**config.mk**
```make
export PLATFORM = asap7
export DESIGN_NAME = ghash_digit_serial_core
export DESIGN_NICKNAME = d
export VERILOG_FILES = /design/src/rtl/ghash_digit_serial_core.sv
export SDC_FILE = /design/constraint.sdc
export NUM_CORES = 2
export LEC_CHECK = 0
export ABC_AREA = 1
export BUFFER_PORTS_ARGS = -buffer_cell BUFx2_ASAP7_75t_R
export CAP_MARGIN = 10
export CORE_MARGIN = 1.2
export CORE_UTILIZATION = 40
export CORNER = TC
export CTS_CLUSTER_SIZE = 20
export DETAILED_ROUTE_END_ITERATION = 10
export PLACE_DENSITY = 0.7
export SETUP_SLACK_MARGIN = 10.0
export SLEW_MARGIN = 40
export SYNTH_ARGS = -nofsm -noshare
export SYNTH_HDL_FRONTEND = slang
export SYNTH_SLANG_ARGS = --single-unit
```
**constraint.sdc**
```tcl
# times in ps, capacitances in fF
create_clock -name i_clock -period 510 [get_ports i_clock]
set_input_delay 25.5 -clock i_clock [delete_from_list [all_inputs] [get_ports i_clock]]
set_output_delay 25.5 -clock i_clock [all_outputs]
set_load 5 [all_outputs]
```
**src/rtl/ghash_digit_serial_core.sv**
```systemverilog
// Digit-serial GHASH core: Y_i = (Y_(i-1) ^ X_i) * H over GF(2^128), NB_DIGIT multiplier bits per cycle.
// Optional sticky sequencing checker enabled by `define GHASH_CORE_PROTOCOL_CHECK_EN.
module ghash_digit_serial_core #(
  parameter int NB_BLOCK = 128,
  parameter int NB_DIGIT = 8
) (
  input  logic                i_clock,
  input  logic                i_reset_n,
  input  logic                i_valid,
  output logic                o_ready,
  input  logic [NB_BLOCK-1:0] i_data,
  input  logic                i_sop,
  input  logic                i_eop,
  input  logic [NB_BLOCK-1:0] i_hash_subkey,
  output logic                o_valid,
  input  logic                i_ready,
`ifdef GHASH_CORE_PROTOCOL_CHECK_EN
  output logic                o_protocol_err,
`endif
  output logic [NB_BLOCK-1:0] o_ghash
);

  localparam int N_CYCLES = NB_BLOCK / NB_DIGIT;
  localparam int CW       = (N_CYCLES > 1) ? $clog2(N_CYCLES) : 1;
  localparam logic [NB_BLOCK-1:0] R_POLY = {8'hE1, {(NB_BLOCK-8){1'b0}}};

  generate
    if (NB_BLOCK != 128 ||
        !(NB_DIGIT == 1  || NB_DIGIT == 2  || NB_DIGIT == 4  || NB_DIGIT == 8 ||
          NB_DIGIT == 16 || NB_DIGIT == 32 || NB_DIGIT == 64 || NB_DIGIT == 128)) begin : g_bad_param
      $error("ghash_digit_serial_core: illegal NB_BLOCK/NB_DIGIT");
    end
  endgenerate

  typedef enum logic [1:0] {S_IDLE, S_MULT, S_DONE} state_t;

  state_t              r_state, w_next;
  logic [NB_BLOCK-1:0] r_op, r_z, r_v, r_h, r_acc;
  logic [NB_BLOCK-1:0] w_z, w_v;
  logic [CW-1:0]       r_cnt;
  logic                r_eop;
  logic                w_last;

  assign w_last = (r_cnt == CW'(N_CYCLES-1));

  // Shift-right multiplier unrolled NB_DIGIT times; operand MSB is the x^0 coefficient.
  always_comb begin
    w_z = r_z;
    w_v = r_v;
    for (int i = 0; i < NB_DIGIT; i++) begin
      if (r_op[NB_BLOCK-1-i]) w_z = w_z ^ w_v;
      w_v = w_v[0] ? ((w_v >> 1) ^ R_POLY) : (w_v >> 1);
    end
  end

  always_comb begin
    w_next  = r_state;
    o_ready = 1'b0;
    o_valid = 1'b0;
    case (r_state)
      S_IDLE: begin
        o_ready = 1'b1;
        if (i_valid) w_next = S_MULT;
      end
      S_MULT: if (w_last) w_next = r_eop ? S_DONE : S_IDLE;
      S_DONE: begin
        o_valid = 1'b1;
        if (i_ready) w_next = S_IDLE;
      end
      default: w_next = S_IDLE;
    endcase
  end

  always_ff @(posedge i_clock or negedge i_reset_n) begin
    if (!i_reset_n) r_state <= S_IDLE;
    else            r_state <= w_next;
  end

  always_ff @(posedge i_clock or negedge i_reset_n) begin
    if (!i_reset_n) begin
      r_op  <= '0;
      r_z   <= '0;
      r_v   <= '0;
      r_h   <= '0;
      r_acc <= '0;
      r_cnt <= '0;
      r_eop <= 1'b0;
    end else begin
      case (r_state)
        S_IDLE: if (i_valid) begin
          // A sop beat restarts from Y_0 = 0 with the new subkey; otherwise chain.
          r_op  <= (i_sop ? '0 : r_acc) ^ i_data;
          r_h   <= i_sop ? i_hash_subkey : r_h;
          r_v   <= i_sop ? i_hash_subkey : r_h;
          r_z   <= '0;
          r_eop <= i_eop;
          r_cnt <= '0;
        end
        S_MULT: begin
          r_z   <= w_z;
          r_v   <= w_v;
          r_op  <= r_op << NB_DIGIT;
          r_cnt <= r_cnt + 1'b1;
          if (w_last) r_acc <= w_z;
        end
        default: ;
      endcase
    end
  end

  assign o_ghash = r_acc;

`ifdef GHASH_CORE_PROTOCOL_CHECK_EN
  logic r_open, r_perr;

  always_ff @(posedge i_clock or negedge i_reset_n) begin
    if (!i_reset_n) begin
      r_open <= 1'b0;
      r_perr <= 1'b0;
    end else if (r_state == S_IDLE && i_valid) begin
      r_open <= ~i_eop;
      if (i_sop == r_open) r_perr <= 1'b1;
    end
  end

  assign o_protocol_err = r_perr;
`endif

endmodule
```
Word-level counts from Yosys, hierarchy flattened
Cells that the tools add are included.
{"block": "totals", "register_bits": 647, "latch_bits": 0, "mem_bits_rw": 0, "rom_bits": 0, "n_memories": 0}
{"block": "op_classes", "n_addsub": 1, "mul": 0, "div_mod_pow": 0, "order_cmp": 0, "n_eq_ne": 6, "n_shift": 0, "muxes": 33, "bitwise_logic": 17, "n_reduce_logical": 6}
{"operator": "128-bit two-way mux", "count": 21}
{"operator": "128-bit bitwise XOR", "count": 9}
{"operator": "128-bit case mux with 2 select lines", "count": 3}
{"operator": "3-bit NOT with 4-bit output", "count": 8}
{"operator": "2-bit two-way mux", "count": 4}
{"operator": "4-bit case mux with 2 select lines", "count": 1}
{"operator": "2-bit != test, second input constant", "count": 3}
{"operator": "2-bit case mux with 3 select lines", "count": 1}
{"operator": "2-bit AND reduction", "count": 3}
{"operator": "4-bit by 1-bit adder with 4-bit output, second input constant", "count": 1}
{"operator": "4-bit equality test, second input constant", "count": 1}
{"operator": "4-bit two-way mux", "count": 1}
{"operator": "3-bit AND reduction", "count": 1}
{"operator": "2-bit by 1-bit equality test with 1-bit output, second input constant", "count": 1}
{"operator": "2-bit equality test, second input constant", "count": 1}
{"operator": "2-bit logical NOT", "count": 1}
{"operator": "1-bit two-way mux", "count": 2}
{"operator": "2-bit nonzero test", "count": 1}

Logic depth before layout (Yosys ltp)
{"block": "depth", "depth_word": 17, "mapped_depth": 10}

Worst setup path before layout
Ideal clock, no wire load.
{"block": "synth_path", "path_type": "reg2reg", "from": "register r_op[127]", "to": "register r_z[126]", "setup_time_ps": 28.3, "arrival_ps": 288.7, "t_required_ps": 481.7, "setup_slack_ps": 193.0, "path_stages_with_launch": 11, "path_buffers": 2, "period_less_slack_ps": 317.0, "cell_sequence": "DFFASRHQNx1 -> BUFx6f -> BUFx12f -> NOR2x2 -> XOR2x2 -> XOR2x1 -> XOR2x2 -> NAND2x1 -> AOI21x1 -> NOR2x1 -> OAI21x1"}
{"block": "synth_between", "elab_chain_cells": 16}
{"element": "from (decl)", "line": "38", "text": "logic [NB_BLOCK-1:0] r_op, r_z, r_v, r_h, r_acc;"}
{"element": "from (signal assigned)", "line": "92", "text": "r_op <= (i_sop ? '0 : r_acc) ^ i_data;"}
{"element": "from (signal assigned)", "line": "102", "text": "r_op <= r_op << NB_DIGIT;"}
{"element": "128-bit two-way mux *", "line": "51", "text": "if (r_op[NB_BLOCK-1-i]) w_z = w_z ^ w_v;"}
{"element": "128-bit bitwise XOR", "line": "51"}
{"element": "128-bit two-way mux *", "line": "51"}
{"element": "128-bit bitwise XOR", "line": "51"}
{"element": "128-bit two-way mux *", "line": "51"}
{"element": "128-bit bitwise XOR", "line": "51"}
{"element": "128-bit two-way mux *", "line": "51"}
{"element": "128-bit bitwise XOR", "line": "51"}
{"element": "128-bit two-way mux *", "line": "51"}
{"element": "128-bit bitwise XOR", "line": "51"}
{"element": "128-bit two-way mux *", "line": "51"}
{"element": "128-bit bitwise XOR", "line": "51"}
{"element": "128-bit two-way mux *", "line": "51"}
{"element": "128-bit bitwise XOR", "line": "51"}
{"element": "128-bit two-way mux *", "line": "51"}
{"element": "128-bit case mux with 2 select lines *", "line": "89", "text": "case (r_state)"}
{"element": "to (signal assigned)", "line": "100", "text": "r_z <= w_z;"}
{"element": "to (decl)", "line": "38"}
Every way passes the cells marked *; elsewhere a longest branch is shown, timed or not.
A chain may end at the register's enable or synchronous reset.

Worst setup path after layout
{"block": "layout_path", "from": "register r_state[0]", "to": "register r_z[68]"}
{"block": "layout_between", "elab_chain_cells": 3, "elab_cells_between_ends": 6, "classes_between": "2 x eq/ne; 1 x mux; 3 x reduce/logical"}
{"element": "from (decl)", "line": "37", "text": "state_t r_state, w_next;"}
{"element": "from (signal assigned)", "line": "76", "text": "else r_state <= w_next;"}
{"element": "2-bit by 1-bit equality test with 1-bit output or 2-bit logical NOT (tied branches)", "line": "89"}
{"element": "2-bit nonzero test (no line) or 2-bit != test (tied branches)"}
{"element": "2-bit AND reduction (no line)"}
Parallel ways exist; a longest one is shown, timed or not.

==> flow_summary_export.csv <==
group,metric,value,unit
run_status,status,"finished clean",
yosys,synthArstFlopShare,100,%
finish,antennaDiodeCount,0,
pwr,vdd_ir_drop_max,7.36,mV
grt,busiest_layer,"M2",
grt,use_m2,26.4,%
yosys,synth_largest_area_cell,"DFFASRHQNx1",
worst_setup_path,worstPathRequired,569,ps
yosys,synth_area,750,sq um
yosys,synth_ff_type,"DFFASRHQNx1",
routing,vias,53100,
cts,clkSlewWorstSetupHoldPaths,19,ps
grt,first_global_vias,47000,
yosys,synth_common_cells,"NOR2x1 (1201), XOR2x2 (680), DFFASRHQNx1 (647)",
cts,cts.sinks,647,
yosys,synth.avg_cell_area,0.141,sq um
hold_path,min_path_type,"input pin to asynchronous set/reset pin",
worst_setup_path,crit_buf_inv,4,
floorplan,die_h,45.7,um
sta,rsz0062_at_grt,"false",
sta,hold_violations,0,
floorplan,die_area,0.00209,sq mm
yosys,yosysMostFrequentCell,"NOR2x1",
worst_setup_path,cpPeakStageDelay,83,ps
yosys,synth_top_area_share,32.7,%
finish,fill_cells,8637,
sta,period_needed,457,ps
floorplan,start_util,40.4,%
sta,slew_headroom,37.3,%
finish,fin_area,852,sq um
sta,setup_viol,0,
yosys,ys_warn_count,1,
worst_setup_path,path_cells,"INVx2, OR3x1, AND2x2, BUFx10, BUFx24, BUFx24, OAI22x1",
flow_run,maxCapViolCount,0,
routing,wl_per_cell,2.85,um
pwr,p_leak,583,nW
cts,clk_path_buf_depth,3,
routing,first_iter_violations,1309,
yosys,syn_inst,5312,
grt,use_m4,2.71,%
place,io_buffer_count,391,
cts,tritoncts,"done",
yosys,synthDistinctLibCells,34,
grt,grt_max_degree,145,
place,globalplace.congestion,0.572,
cts,cts_resized,0,
worst_setup_path,startpoint_type,"register",
worst_setup_path,cp_data_arrival_time,516,ps
yosys,ys_ff_latch,647,
cts,numCtsBuffers,40,
pwr,total_power,16.0,mW
worst_setup_path,crit_fanout,46,
sta,fmax,2.19,GHz
grt,grt_pass1_wl,29000,um
place,place_ws,98.8,ps
sta,fin_worst_skew,10.3,ps
cts,cts_setup_buffers,0,
place,placement.cell_area,793,sq um
routing,wl,19900,um
yosys,synth_area_leaders,"DFFASRHQNx1 (33%), XOR2x2 (15%), NOR2x1 (14%)",
routing,drcViolationCount,0,
grt,track_usage,11.0,%
pwr,powerDensity,18700,mW/mm^2
cts,insertion_delay,91,ps
worst_setup_path,cpMaxStageDelayCell,"DFFASRHQNx1",
worst_setup_path,critPathKind,"register to register",
routing,via_per_inst,7.62,
finish,drive_gt1_share,32.0,%
routing,drtAntennaViolNets,0,
floorplan,core,0.00185,sq mm
grt,grt_use_m3,22.6,%
sta,post-route-period-util,89.6,%
yosys,ys_seq_area_share,32.7,%
sta,setup_tns,0,ps
sta,slew_viol_final,0,
routing,first_pass_iters,5,
sta,setup_slack,53.3,ps
sta,worstMarginPinSlew,200,ps
grt,grt_overflow,0,
finish,num-nets-final,6820,
place,dp_hpwl,14000,um
floorplan,die_x,45.7,um
worst_setup_path,cp_common_cell,"BUFx24",
finish,area_growth,13.6,%
worst_setup_path,cpLargestDelayFamily,"buffers and inverters",
cts,cts-root-buf,"BUFx16f",
worst_setup_path,end_kind,"register",
cts,ctsHtreeMaxLevel,2,
floorplan,fp-row-count,159,
floorplan,ioPinCount,392,
-- cell families after synthesis --
group	after synthesis	synth area share [%]
xor gates and xnor gates	1089	23.9
buffers and inverters	855	7.92
DFF	647	32.7
AOI/OAI and AO/OA	1078	16.3
other	1	0.00584
and+or+nand+nor	1642	19.2
-- power by group --
| part | switching [mW] | internal, mW |
|---|---|---|
| Clock | 0.564 | 0.846 |
| Sequential | 1.07 | 2.61 |
| Combinational | 5.49 | 5.37 |
| Total | 7.13 | 8.82 |
-- state kept, by name, indices dropped and copies added, names as in the netlist --
name / cells
o_ghash: 128
r_h: 128
r_op: 128
r_v: 128
r_z: 128
r_cnt: 4
r_state: 2
r_eop: 1
-- final timing paths --
| kind | from | to | slack (ps) | cells past startpoint |
|---|---|---|---|---|
| min | i_reset_n | o_ghash[72]$_DFFE_PN0P_ | 7 | 4 |
| max | r_state[0]$_DFFE_PN0P_ | r_z[68]$_DFFE_PN0P_ | 53 | 7 |
| max reg2reg | r_state[0]$_DFFE_PN0P_ | r_z[68]$_DFFE_PN0P_ | 53 | 7 |
| min in group i_clock | i_data[18] | r_op[18]$_DFFE_PN0P_ | 9 | 4 |
| max in group asynchronous | i_reset_n | r_op[24]$_DFFE_PN0P_ | 384 | 5 |
| min reg2reg | r_op[100]$_DFFE_PN0P_ | r_op[100]$_DFFE_PN0P_ | 57 | 1 |
-- layout by cell type (no fill, tap or decap), types with 203 or more instances in the layout --
master / synthesis / final
DFFASRHQNx1: 647 / 647
AO21x1: 400 / 400
INVx1: 379 / 376
OAI22x1: 203 / 203
NOR2x1: 1201 / 1201
XOR2x2: 680 / 680
TIEHIx1: 1 / 647
XOR2x1: 308 / 308
BUFx2: 342 / 901
NAND2x1: 237 / 237
-- per-layer routing --
layer  routed length (um)  vias to the layer above
M3                   9760                     4093
M6                     25                        0
M4                   2570                      401
M5                    588                       12
M7                      0                        -
M2                   6960                    30300
M1                      -                    18300
-- worst reg2reg max path, stage delays in order, from the launching register on --
cell         delay, ps
DFFASRHQNx1         83
INVx2               16
OR3x1               53
AND2x2              45
BUFx10              31
BUFx24              33
BUFx24              95
OAI22x1             71
-- timing repair --
item                                   4_1_cts  5_1_grt
endpoints found under the hold margin      461        0
setup endpoints to repair                    0        0
hold buffers                               511        0
-- through the flow --
stage	cells	hold WS (ps)	util (%)
floorplan	5958	4.34	-
global placement	6390	47.2	42.6
detailed placement	6399	46.1	42.7
CTS	6968	0.0760	45.8
global route	6972	1.94	45.9
finish	6972	7.08	45.9
-- layout make-up --
class	instances	area, sq um	share of cell area, %
Multi-Input combinational cell	3809	445	52.2
Clock buffer	52	19.2	2.25
Tap cell	398	11.6	1.36
Clock inverter	6	0.525	0.0616
Sequential cell	647	245	28.8
Tie cell	647	28.3	3.32
Timing Repair Buffer	1027	84.5	9.92
Inverter	386	17.3	2.03
Note: power is estimated with default switching activity, not from simulation.
